`src/rtl/td4x_core.sv`:
```
// td4x_core: parametrised TD4 execution core with fetch stall, subtract,
// call/return on a hardware return stack, and a sticky halt/error state.
module td4x_core #(
  parameter int DW = 4,
  parameter int AW = 4,
  parameter int SD = 4
) (
  input  logic          clk,
  input  logic          rst_n,
  input  logic [DW+3:0] op,
  input  logic          op_valid,
  input  logic [DW-1:0] gpi,
  output logic [DW-1:0] gpo,
  output logic [AW-1:0] ip,
  output logic          halted,
  output logic          err
);

  localparam int SPW = $clog2(SD + 1);
  localparam int IW  = (SD > 1) ? $clog2(SD) : 1;

  typedef enum logic {
    S_RUN,
    S_HALT
  } state_t;

  typedef enum logic [3:0] {
    OP_ADD_A  = 4'h0,
    OP_MOV_AB = 4'h1,
    OP_IN_A   = 4'h2,
    OP_MOV_AI = 4'h3,
    OP_MOV_BA = 4'h4,
    OP_ADD_B  = 4'h5,
    OP_IN_B   = 4'h6,
    OP_MOV_BI = 4'h7,
    OP_CALL   = 4'h8,
    OP_OUT_B  = 4'h9,
    OP_RET    = 4'hA,
    OP_OUT_I  = 4'hB,
    OP_HLT    = 4'hC,
    OP_SUB_A  = 4'hD,
    OP_JNC    = 4'hE,
    OP_JMP    = 4'hF
  } opcode_t;

  state_t          state;
  opcode_t         opc;
  logic [DW-1:0]   im;
  logic [AW-1:0]   tgt;
  logic [DW-1:0]   reg_a;
  logic [DW-1:0]   reg_b;
  logic            cflag;
  logic [SPW-1:0]  sp;
  logic [AW-1:0]   stk [2**IW];

  logic [DW:0]     sum_a;
  logic [DW:0]     sum_b;
  logic [DW:0]     diff_a;
  logic [AW-1:0]   ip_inc;
  logic [SPW-1:0]  sp_dec;
  logic            stk_full;
  logic            stk_empty;
  logic            exec;
  logic            push_en;

  assign opc       = opcode_t'(op[DW+3:DW]);
  assign im        = op[DW-1:0];
  assign tgt       = im[AW-1:0];

  always_comb begin
    sum_a     = {1'b0, reg_a} + {1'b0, im};
    sum_b     = {1'b0, reg_b} + {1'b0, im};
    // Bit DW of the widened difference is the borrow (set exactly when im > reg_a).
    diff_a    = {1'b0, reg_a} - {1'b0, im};
    ip_inc    = ip + AW'(1);
    sp_dec    = sp - SPW'(1);
    stk_full  = (sp == SPW'(SD));
    stk_empty = (sp == '0);
    exec      = (state == S_RUN) && op_valid;
    push_en   = exec && (opc == OP_CALL) && !stk_full;
  end

  // Stack storage needs no reset: entries above sp are never read.
  always_ff @(posedge clk) begin
    if (push_en) stk[sp[IW-1:0]] <= ip_inc;
  end

  always_ff @(posedge clk or negedge rst_n) begin
    if (!rst_n) begin
      state  <= S_RUN;
      ip     <= '0;
      gpo    <= '0;
      reg_a  <= '0;
      reg_b  <= '0;
      cflag  <= 1'b0;
      sp     <= '0;
      halted <= 1'b0;
      err    <= 1'b0;
    end else begin
      case (state)
        S_RUN: begin
          if (op_valid) begin
            cflag <= 1'b0;
            ip    <= ip_inc;
            case (opc)
              OP_ADD_A: begin
                reg_a <= sum_a[DW-1:0];
                cflag <= sum_a[DW];
              end
              OP_MOV_AB: reg_a <= reg_b;
              OP_IN_A:   reg_a <= gpi;
              OP_MOV_AI: reg_a <= im;
              OP_MOV_BA: reg_b <= reg_a;
              OP_ADD_B: begin
                reg_b <= sum_b[DW-1:0];
                cflag <= sum_b[DW];
              end
              OP_IN_B:   reg_b <= gpi;
              OP_MOV_BI: reg_b <= im;
              OP_CALL: begin
                if (stk_full) begin
                  ip     <= ip;
                  cflag  <= cflag;
                  err    <= 1'b1;
                  halted <= 1'b1;
                  state  <= S_HALT;
                end else begin
                  ip <= tgt;
                  sp <= sp + SPW'(1);
                end
              end
              OP_OUT_B:  gpo <= reg_b;
              OP_RET: begin
                if (stk_empty) begin
                  ip     <= ip;
                  cflag  <= cflag;
                  err    <= 1'b1;
                  halted <= 1'b1;
                  state  <= S_HALT;
                end else begin
                  ip <= stk[sp_dec[IW-1:0]];
                  sp <= sp_dec;
                end
              end
              OP_OUT_I:  gpo <= im;
              OP_HLT: begin
                ip     <= ip;
                halted <= 1'b1;
                state  <= S_HALT;
              end
              OP_SUB_A: begin
                reg_a <= diff_a[DW-1:0];
                cflag <= diff_a[DW];
              end
              OP_JNC: begin
                if (!cflag) ip <= tgt;
              end
              OP_JMP:    ip <= tgt;
              default:   ;
            endcase
          end
        end
        S_HALT: ;
        default: state <= S_HALT;
      endcase
    end
  end

endmodule

```
`config.mk`:
```
export PLATFORM = ihp-sg13g2
export DESIGN_NAME = td4x_core
export DESIGN_NICKNAME = d
export VERILOG_FILES = /design/src/rtl/td4x_core.sv
export SDC_FILE = /design/constraint.sdc
export NUM_CORES = 1
export LEC_CHECK = 0
export ABC_AREA = 1
export ABC_CLOCK_PERIOD_IN_PS = 1070
export BUFFER_PORTS_ARGS = -buffer_cell sg13g2_buf_2
export CORE_MARGIN = 20
export CORE_UTILIZATION = 29
export CTS_CLUSTER_DIAMETER = 30
export CTS_CLUSTER_SIZE = 7
export DETAILED_ROUTE_END_ITERATION = 8
export PLACE_DENSITY = 0.49
export SYNTH_ARGS = -nofsm -noshare
export SYNTH_HDL_FRONTEND = slang
export SYNTH_SLANG_ARGS = --single-unit
```
`constraint.sdc`:
```
create_clock -name clk -period 1.07 [get_ports clk]
set_input_delay 0.214 -clock clk [delete_from_list [all_inputs] [get_ports clk]]
set_output_delay 0.214 -clock clk [all_outputs]
set_load 0.02 [all_outputs]
```
==> summary.txt, run 1 <==
Outcome
  – Status: finished clean

Floorplan
  – Die W: 167 microns
  – Die Y: between 150 and 200 microns
  – Core footprint: around 15000 sq um
  – Row cnt: 32
  – Tap cells: 0
  – I/O Pins: 25
  – Initial core utilization: a little under a third
  – Die ar.: 27700 sq um

Detailed routing
  – Wirelength per Cell: a little over 20 microns
  – Vias after detailed routing: ~2500
  – Avg Vias per Cell: about 5.4
  – # DRC: 0
  – Initial DRC count: 86
  – 1st-pass router iterations: 4
  – Total Wirelength: roughly 10 mm
  – ANT nets after route: 0

Placed design
  – PortBufs: 24
  – GPL Wtd Cong: 0.482
  – Post-DP HPWL: around 8.2 mm

Clocking
  – CTS tree: built
  – Clock latency at the later pin of the worst-skew pair: approximately 0.24 ns
  – H-tree depth: 3
  – Clk pin slew, worst setup/hold paths: about 0.040 ns
  – Clock Path Buffers: 2
  – Root Buffer: buf_4
  – CTS buffer count: 9
  – Sink Count: 39

Worst setup path
  – Critical path data arrival time: 1.06 ns
  – Crit Path Max Fanout: 6
  – Worst EP required: 1.16 ns
  – Critical path type: reg2reg
  – R2r worst-path depth: 8
  – Nature of the critical path endpoint: flip-flop
  – Startpoint Class: flip-flop

Layout
  – Final design utilization: a little under two fifths
  – Number of fill cells: ~1000
  – Diode count: 0
  – Commonest non-fill, non-tap cell in the layout: nand2_1
  – Layout area overhead: 23.1%
  – Nets@finish: between 400 and 500
  – Most frequent cells in the layout: 69 x nand2_1, 64 x buf_1, 52 x inv_1, 43 x o21ai_1, 33 x dfrbpq_1
  – Share of layout cells above drive strength 1: roughly a fifth

STA
  – Setup Viol. Count Final: 0
  – Worst Skew: between 0.008 and 0.009 ns
  – Final min period: between 0.9 and 1 ns
  – Fmax: about 1000 MHz
  – RSZ-0062 raised after global routing: true
  – Slew @ Worst Pin: 0.191 ns
  – Worst slew margin: slightly above 90%
  – Hold WS: ~0.2 ns
  – Setup TNS: 0 ns
  – Max-fanout violation count: 0
  – Share of the clock period used by the worst path: 91.0%
  – Final hold viol count: 0
  – Slew Viols, Final: 0

Logic synthesis
  – Area leader, netlist: dfrbpq_1
  – Synth Instances: 353
  – Count of cell types in the netlist: 28
  – Post-synth top area share: roughly two fifths
  – Syn Std Cell Area: approximately 4600 sq um
  – Number of synthesized register bits: 39
  – Syn. warnings: 1
  – Register area share after synthesis: about 41%
  – Top cells by area, synth: dfrbpq_1 41%, nand2_1 11%, o21ai_1 8.4%
  – Syn avg cell area: between 10 and 15 sq um

Worst hold path
  – Hold Path Class: in2async

Pwr
  – Leakage: 610 nW
  – Worst VDD drop: roughly 7.3 mV
  – Pwr dens: about 520 nW/um^2

Global route
  – First-pass GRT wire length: 15.8 mm
  – Antenna violations before repair: 0
  – Overall Global Routing Usage: under 10%
  – Total gr overflow: 0
  – Vias in the first global route: 2631
  – Largest net degree at the start of global routing: 9

Job
  – # Max-Cap Violations: 0
==> power breakdown <==
| group | internal (W) | switching [W] |
|---|---|---|
| sequential | 0.00192 | 0.0000155 |
| clock | 0.000311 | 0.000343 |
| combinational | 0.000137 | 0.000217 |
==> logic make-up after synthesis <==
group / Yosys count / share of synthesized area, %
multiplexers: 9 / 3.51
AO/OA/AOI/OAI: 74 / 15.7
other: 1 / 0.156
XOR/XNOR: 9 / 2.81
AND/OR/NAND/NOR: 159 / 28.3
buffers and inverters: 62 / 8.36
flip-flops: 39 / 41.1
==> critical path, stage by stage (launching register included) <==
cell and delay (ns):
dfrbpq_2 0.19, buf_1 0.09, nor2_2 0.15, nand2_1 0.08, o21ai_1 0.06, o21ai_1 0.10
nand3_1 0.05, nand2_1 0.05, o21ai_1 0.06
==> synth_stat cells <==
cell type  number
a21oi_2         3
nand3_1        18
xor2_1          4
nand3b_1        2
buf_8           1
buf_2           3
nor2b_1         4
inv_2           3
nor2_2         11
nor3_2          2
dfrbpq_1       39
and2_1          1
a221oi_1        4
nand2_1        73
inv_4           3
and3_1          1
nand2b_1        7
xnor2_1         5
mux2_1          9
a22oi_1        10
nor3_1          2
tiehi           1
a21o_1          1
nand2_2         8
nor2_1         30
o21ai_1        43
a21oi_1        13
inv_1          52
==> state kept, by name, summed over array words and instances (netlist names) <==
name and cells:
stk 16, gpo 4, ip 4, reg_a 4, reg_b 4, sp 3
cflag 1, err 1, halted 1, state 1
==> per-layer routing <==
metal	track usage (%)	wire (microns)	up-vias
Metal4	0	222	2
Metal1	-	-	1402
Metal5	0	8	-
Metal3	7.97	4340	41
Metal2	12.6	5230	1103
==> stage by stage <==
step,worst slack (ns),instance area [sq um],cells,power (W)
2_1_floorplan,0.0859,4760,368,0.00215
4_1_cts,0.0412,5650,471,0.00296
3_3_place_gp,-0.0696,5510,461,0.00230
6_report,0.0966,5720,474,0.00295
5_1_grt,-0.00859,5720,474,0.00307
3_5_place_dp,-0.0650,5510,461,0.00230
==> final timing paths <==
kind | from | end | slack, ns
setup reg to reg | sp[1]$_DFFE_PN0P_ | ip[1]$_DFFE_PN0P_ | 0.1
hold / removal | rst_n | halted$_DFFE_PN0P_ | 0.20
max in group asynchronous | rst_n | ip[1]$_DFFE_PN0P_ | 0.66
hold reg to reg | sp[2]$_DFFE_PN0P_ | sp[2]$_DFFE_PN0P_ | 0.28
min in group clk | gpi[1] | reg_b[1]$_DFFE_PN0P_ | 0.24
setup / recovery | sp[1]$_DFFE_PN0P_ | ip[1]$_DFFE_PN0P_ | 0.1
==> area by class of cell <==
class                   instances  area [sq um]  share of cell area (%)
multi-input cells             251          2380                    41.5
flip-flops and latches         39          1920                    33.6
repair buffers                100           831                    14.5
inverters                      58           339                    5.93
clock buffers                   9           131                    2.28
tie cells                      16           116                    2.03
clock inverters                 1          5.44                  0.0952
==> what timing repair did <==
action                     CTS  global route
setup buffers                0             4
hold buffers                 0             0
resized for setup            0            17
setup endpoints to repair    0            15
(Power assumes the default switching activity.)
==> run 2: changes to the inputs <==
--- a/config.mk
+++ b/config.mk
@@ -6,14 +6,16 @@
 export NUM_CORES = 1
 export LEC_CHECK = 0
 export ABC_AREA = 1
-export ABC_CLOCK_PERIOD_IN_PS = 1070
+export ABC_CLOCK_PERIOD_IN_PS = 900
 export BUFFER_PORTS_ARGS = -buffer_cell sg13g2_buf_2
+export CAP_MARGIN = 20
 export CORE_MARGIN = 20
 export CORE_UTILIZATION = 29
 export CTS_CLUSTER_DIAMETER = 30
 export CTS_CLUSTER_SIZE = 7
 export DETAILED_ROUTE_END_ITERATION = 8
 export PLACE_DENSITY = 0.49
+export SLEW_MARGIN = 20
 export SYNTH_ARGS = -nofsm -noshare
 export SYNTH_HDL_FRONTEND = slang
 export SYNTH_SLANG_ARGS = --single-unit
==> constraint.sdc (replaced) <==
create_clock -name clk -period 0.9 [get_ports clk]
set_input_delay 0.18 -clock clk [delete_from_list [all_inputs] [get_ports clk]]
set_output_delay 0.18 -clock clk [all_outputs]
set_load 0.02 [all_outputs]
==> summary.txt, run 2 (synthesis gave the netlist of run 1 again) <==
STA
  – Setup Viol. Count Final: 22
  – Slew Viols, Final: 0
  – Setup ws final: -0.0669 ns
  – Fmax: around 1000 MHz
  – Slew @ Worst Pin: approximately 0.18 ns
  – Worst Skew: between 0.009 and 0.01 ns
  – Final hold viol count: 0
  – Share of the clock period used by the worst path: 107%
  – Worst slew margin: between 90 and 100%
  – Setup TNS: -0.666 ns
  – Max-fanout violation count: 0
  – Final min period: ~0.97 ns
  – RSZ-0062 raised after global routing: true

Floorplan
  – Tap cells: 0
  – Die W: about 170 microns
  – Initial core utilization: between 30% and 40%
  – Die Y: 167 microns
  – Core footprint: approximately 15000 sq um
  – Die ar.: ~28000 sq um
  – Row cnt: 32
  – I/O Pins: 25

Clocking
  – Clk pin slew, worst setup/hold paths: around 0.050 ns
  – Sink Count: 39
  – Clock Path Buffers: 2
  – H-tree depth: 3
  – CTS buffer count: 9
  – CTS tree: built
  – Hold_buf cts: 0
  – Clock latency at the later pin of the worst-skew pair: ~0.24 ns
  – Root Buffer: buf_4

Placed design
  – GPL Wtd Cong: about 0.50
  – Pre-CTS WS: -0.253 ns
  – PortBufs: 24
  – Post-DP HPWL: approximately 8.4 mm

Pwr
  – NetSw: 0.000754 W
  – Clock share of power: between 20 and 25%
  – Cell internal pwr: about 0.003 W
  – Sw frac: roughly a fifth
  – Sequential share of power: a little over three fifths
  – Comb pwr share: a little over an eighth
  – Total power: 0.00368 W
  – Leakage: ~600 nW
  – Worst VDD drop: 11.0 mV
  – Pwr dens: ~590 nW/um^2

Worst setup path
  – Worst EP required: between 1 and 1.5 ns
  – Crit Path Max Fanout: 6
  – Flop2flop setup slack: -0.07 ns
  – Worst setup path start: sp[0]$_DFFE_PN0P_
  – Most common cell on crit path: nor2_2
  – Critical path type: reg2reg
  – Critical path cell sequence: nor2_2, inv_4, nor2_2, nor2_2, buf_2, nand3_1, buf_4, mux2_1
  – CP top delay family: simple AND/OR/NAND/NOR gates
  – CP peak stage delay: approximately 0.2 ns
  – Startpoint Class: flip-flop
  – Reg-to-Reg Start: sp[0]$_DFFE_PN0P_
  – CP bufs+invs: 3
  – Worst r2r dst: stk[1][1]$_DFFE_PP_
  – Critical path data arrival time: around 1.1 ns
  – Nature of the critical path endpoint: flip-flop
  – CP Capture Point: stk[1][1]$_DFFE_PP_
  – R2r worst-path depth: 8
  – Slowest library cell on the worst path: dfrbpq_2
  – CP Depth: 8

Outcome
  – Status: complete, but fails checks
  – Failing checks: setup timing

Layout
  – Number of fill cells: about 1000
  – Share of layout cells above drive strength 1: between 20% and 30%
  – Commonest non-fill, non-tap cell in the layout: buf_1
  – Register Area: between 1500 and 2000 sq um
  – Diode count: 0
  – Multi-input logic area: ~2500 sq um
  – Layout area overhead: 34.7%
  – Most frequent cells in the layout: 95 x buf_1, 53 x nand2_1, 48 x inv_1, 43 x o21ai_1, 40 x buf_2
  – Max reg flops: 16
  – Nets@finish: about 530

Detailed routing
  – Vias after detailed routing: 2640
  – # DRC: 0
  – ANT nets after route: 0
  – Wirelength per Cell: about 20 microns
  – Total Wirelength: between 10 and 15 mm
  – 1st-pass router iterations: 4
  – Initial DRC count: 95
  – Avg Vias per Cell: 5.11

Job
  – # Max-Cap Violations: 0

Global route
  – Vias in the first global route: ~2800
  – Antenna violations before repair: 0
  – Largest net degree at the start of global routing: 9
  – First-pass GRT wire length: 16.8 mm
  – Total gr overflow: 0
  – Overall Global Routing Usage: 5.23%

Worst hold path
  – Hold Path Class: in2async
==> run 2: cell count changes in the layout (fill, tap and decap cells not counted), moves of 4 or more <==
cell     before  now
buf_8         2    7
buf_2        32   40
nand2_1      69   53
nand2_2      12   28
buf_1        64   95
inv_1        52   48
nor2_2       15   21
nor2_1       26   20
==> run 2: worst register-to-register path: cells and delay by family, from the launching register on <==
kind,cells,stage delay [ns]
and+or+nand+nor,4,0.26
DFF,1,0.20
buffers and inverters,3,0.23
muxes,1,0.16
==> run 2: timing repair <==
| action | in CTS | in global routing |
|---|---|---|
| setup buffers | 8 | 4 |
| pin swaps | 20 | 23 |
| setup endpoints to repair | 37 | 41 |
| resized for setup | 30 | 27 |
==> run 2: worst min-delay path by stage <==
| stage | end | slack, ns | depth (start not counted) |
|---|---|---|---|
| floorplan | sp[2]$_DFFE_PN0P_ | 0.26 | 1 |
| global placement | halted$_DFFE_PN0P_ | 0.27 | 2 |
| detailed placement | halted$_DFFE_PN0P_ | 0.27 | 2 |
| CTS | reg_b[3]$_DFFE_PN0P_ | 0.20 | 1 |
| global route | reg_b[3]$_DFFE_PN0P_ | 0.19 | 1 |
| finish | reg_b[3]$_DFFE_PN0P_ | 0.20 | 1 |
==> run 2: area by class of cell <==
cell class,count,area share [%]
timing repair buffer,137,19.0
multi-input combinational,251,39.8
clock inverter,1,0.0870
inverter,58,5.71
tie,16,1.86
sequential,39,30.8
clock buffer,15,2.78
==> run 2: layer usage <==
layer	global-route usage, %	part of all wire [%]	wire length, microns
Metal2	13.2	55	5710
Metal3	8.28	43	4380
Metal4	0	2.0	206
Metal5	0	0	0
==> run 2: metrics by stage <==
step	utilization, %	cells	area [sq um]	hold slack (ns)
2_1_floorplan	-	368	4770	0.260
3_3_place_gp	38.0	492	5800	0.274
3_5_place_dp	38.0	492	5800	0.274
4_1_cts	40.3	516	6150	0.204
5_1_grt	41.0	517	6260	0.192
6_report	41.0	517	6260	0.200
==> run 2: power groups by stage <==
| stage | Sequential [W] | Combinational [W] | Clock, W |
|---|---|---|---|
| detailed placement | 0.00232 | 0.000451 | 0 |
| finish | 0.00230 | 0.000482 | 0.000898 |
| floorplan | 0.00234 | 0.000228 | 0 |
| CTS | 0.00230 | 0.000472 | 0.000930 |
| global route | 0.00230 | 0.000542 | 0.00100 |
| global placement | 0.00232 | 0.000448 | 0 |
==> run 3: changes to the inputs <==
--- a/config.mk
+++ b/config.mk
@@ -6,7 +6,7 @@
 export NUM_CORES = 1
 export LEC_CHECK = 0
 export ABC_AREA = 1
-export ABC_CLOCK_PERIOD_IN_PS = 900
+export ABC_CLOCK_PERIOD_IN_PS = 1000
 export BUFFER_PORTS_ARGS = -buffer_cell sg13g2_buf_2
 export CAP_MARGIN = 20
 export CORE_MARGIN = 20
==> constraint.sdc (replaced) <==
create_clock -name clk -period 1 [get_ports clk]
set_input_delay 0.2 -clock clk [delete_from_list [all_inputs] [get_ports clk]]
set_output_delay 0.2 -clock clk [all_outputs]
set_load 0.02 [all_outputs]
==> summary.txt, run 3 (synthesis gave the netlist of run 1 again) <==
Clocking
  – CTS tree: built
  – Sink Count: 39
  – CTS buffer count: 9
  – Clk pin slew, worst setup/hold paths: ~0.040 ns
  – Clock Path Buffers: 2
  – Hold_buf cts: 0
  – H-tree depth: 3
  – Root Buffer: buf_4
  – Clock latency at the later pin of the worst-skew pair: 0.23 ns

STA
  – RSZ-0062 raised after global routing: true
  – Max-fanout violation count: 0
  – Worst slew margin: between 90% and 100%
  – Final min period: just under 1 ns
  – Fmax: roughly 1000 MHz
  – Slew @ Worst Pin: about 0.21 ns
  – Slew Viols, Final: 0
  – Share of the clock period used by the worst path: roughly 99%
  – Final hold viol count: 0
  – Hold WS: roughly 0.19 ns
  – Setup Viol. Count Final: 0
  – Worst Skew: a little over 0.008 ns

Pwr
  – Cell internal pwr: ~0.0026 W
  – Leakage: approximately 600 nW
  – Worst VDD drop: 5.15 mV
  – Pwr dens: 529 nW/um^2
  – Clock share of power: around 22%
  – Sw frac: between 10% and 20%
  – NetSw: just over 0.0006 W
  – Sequential share of power: approximately two thirds
  – Comb pwr share: 12.7%

Placed design
  – Post-DP HPWL: 8.31 mm
  – PortBufs: 24
  – GPL Wtd Cong: a little under 0.5
  – Placed insts: about 480

Floorplan
  – Die ar.: about 28000 sq um
  – Tap cells: 0
  – Die Y: between 150 and 200 microns
  – I/O Pins: 25
  – Initial core utilization: between 30% and 40%
  – Die W: ~170 microns
  – Core footprint: between 15000 and 20000 sq um
  – Row cnt: 32

Worst setup path
  – Nature of the critical path endpoint: flip-flop
  – Critical path cell sequence: nand3_1, xnor2_1, inv_1, nand2_1, nand3_1, nand2_1, o21ai_1
  – Crit Path Max Fanout: 5
  – Slowest library cell on the worst path: dfrbpq_1
  – Critical path data arrival time: between 1 and 1.5 ns
  – Startpoint Class: flip-flop
  – Critical path type: reg2reg
  – CP peak stage delay: ~0.26 ns
  – R2r worst-path depth: 7
  – Worst EP required: ~1.1 ns

Detailed routing
  – WL Metal2: 5.40 mm
  – Total Wirelength: about 10 mm
  – Avg Vias per Cell: ~5.3
  – Wirelength per Cell: a little over 20 microns
  – # DRC: 0
  – 1st-pass router iterations: 6
  – Metal4 wire len: 169 microns
  – Initial DRC count: around 100
  – ANT nets after route: 0
  – Vias after detailed routing: between 2000 and 3000
  – WL Metal3: approximately 4.6 mm

Layout
  – Finished Layout Cells: a little under 500
  – Commonest non-fill, non-tap cell in the layout: buf_1
  – Number of fill cells: 1027
  – Share of layout cells above drive strength 1: roughly a quarter
  – Nets@finish: a little over 500
  – Max reg flops: 16
  – Layout area overhead: 29.2%
  – Most frequent cells in the layout: 80 x buf_1, 56 x nand2_1, 50 x inv_1, 43 x o21ai_1, 37 x buf_2
  – Diode count: 0
  – Final design utilization: approximately two fifths

Global route
  – Overall Global Routing Usage: just over 5%
  – GRT Metal2 Usage: ~13%
  – Metal4 Resource Use GR: 0%
  – Vias in the first global route: 2764
  – Largest net degree at the start of global routing: 9
  – Antenna violations before repair: 0
  – First-pass GRT wire length: approximately 16 mm
  – Gr busiest metal: Metal2
  – Metal3 GRT Util: 8.27%
  – Total gr overflow: 0

Worst hold path
  – Hold Path Class: in2async

Job
  – # Max-Cap Violations: 0

Outcome
  – Status: finished clean
## run 3: layer usage
metal	vias up	part of all wire, %
Metal2	1145	53
Metal5	-	0
Metal1	1447	-
Metal4	0	1.7
Metal3	36	45
## run 3: worst paths after layout
kind                                        start                    to  slack, ns
worst min-delay path                        rst_n  reg_b[0]$_DFFE_PN0P_       0.19
min in group clk                           gpi[3]  reg_b[3]$_DFFE_PN0P_       0.23
worst min register to register    err$_DFFE_PN0P_       err$_DFFE_PN0P_       0.28
worst max register to register  ip[1]$_DFFE_PN0P_     ip[3]$_DFFE_PN0P_       0.01
max in group asynchronous                   rst_n       err$_DFFE_PN0P_       0.53
worst max-delay path            ip[1]$_DFFE_PN0P_     ip[3]$_DFFE_PN0P_       0.01
## run 3: through the flow
step	power (W)	instance area (sq um)	TNS, ns	setup WS, ns
global route	0.00332	6000	-0.646	-0.0669
floorplan	0.00231	4760	0	0.0299
detailed placement	0.00248	5640	-2.80	-0.126
global placement	0.00248	5640	-2.36	-0.123
finish	0.00318	6000	0	0.0131
CTS	0.00319	5820	0	0.0111
## run 3: power groups by stage
stage                     logic (W)  registers (W)  clock network, W
after floorplan            0.000204        0.00210                 0
after detailed placement   0.000382        0.00210                 0
after global routing       0.000450        0.00208          0.000793
after global placement     0.000381        0.00210                 0
after CTS                  0.000386        0.00207          0.000726
final                      0.000402        0.00208          0.000697
## run 3: worst max-delay path: cells and delay by family, from the launching register on
kind            cells  cell delay, ns
simple gates        4            0.33
flops               1            0.26
xor+xnor            1            0.13
buf+inv             1            0.11
compound gates      1            0.04
## run 3: what timing repair did
| item | in CTS | in global routing |
|---|---|---|
| setup endpoints to repair | 12 | 34 |
| pin swaps | 5 | 19 |
| setup buffers | 2 | 11 |
| resized for setup | 8 | 33 |
## run 3: layout make-up
type                    instances  area (sq um)  share of cell area, %
repair buffers                123          1050                   17.5
clock buffers                   9           131                   2.18
tie cells                      16           116                   1.93
multi-input cells             251          2440                   40.6
inverters                      58           343                   5.71
flip-flops and latches         39          1920                   32.0
clock inverters                 1          5.44                 0.0907
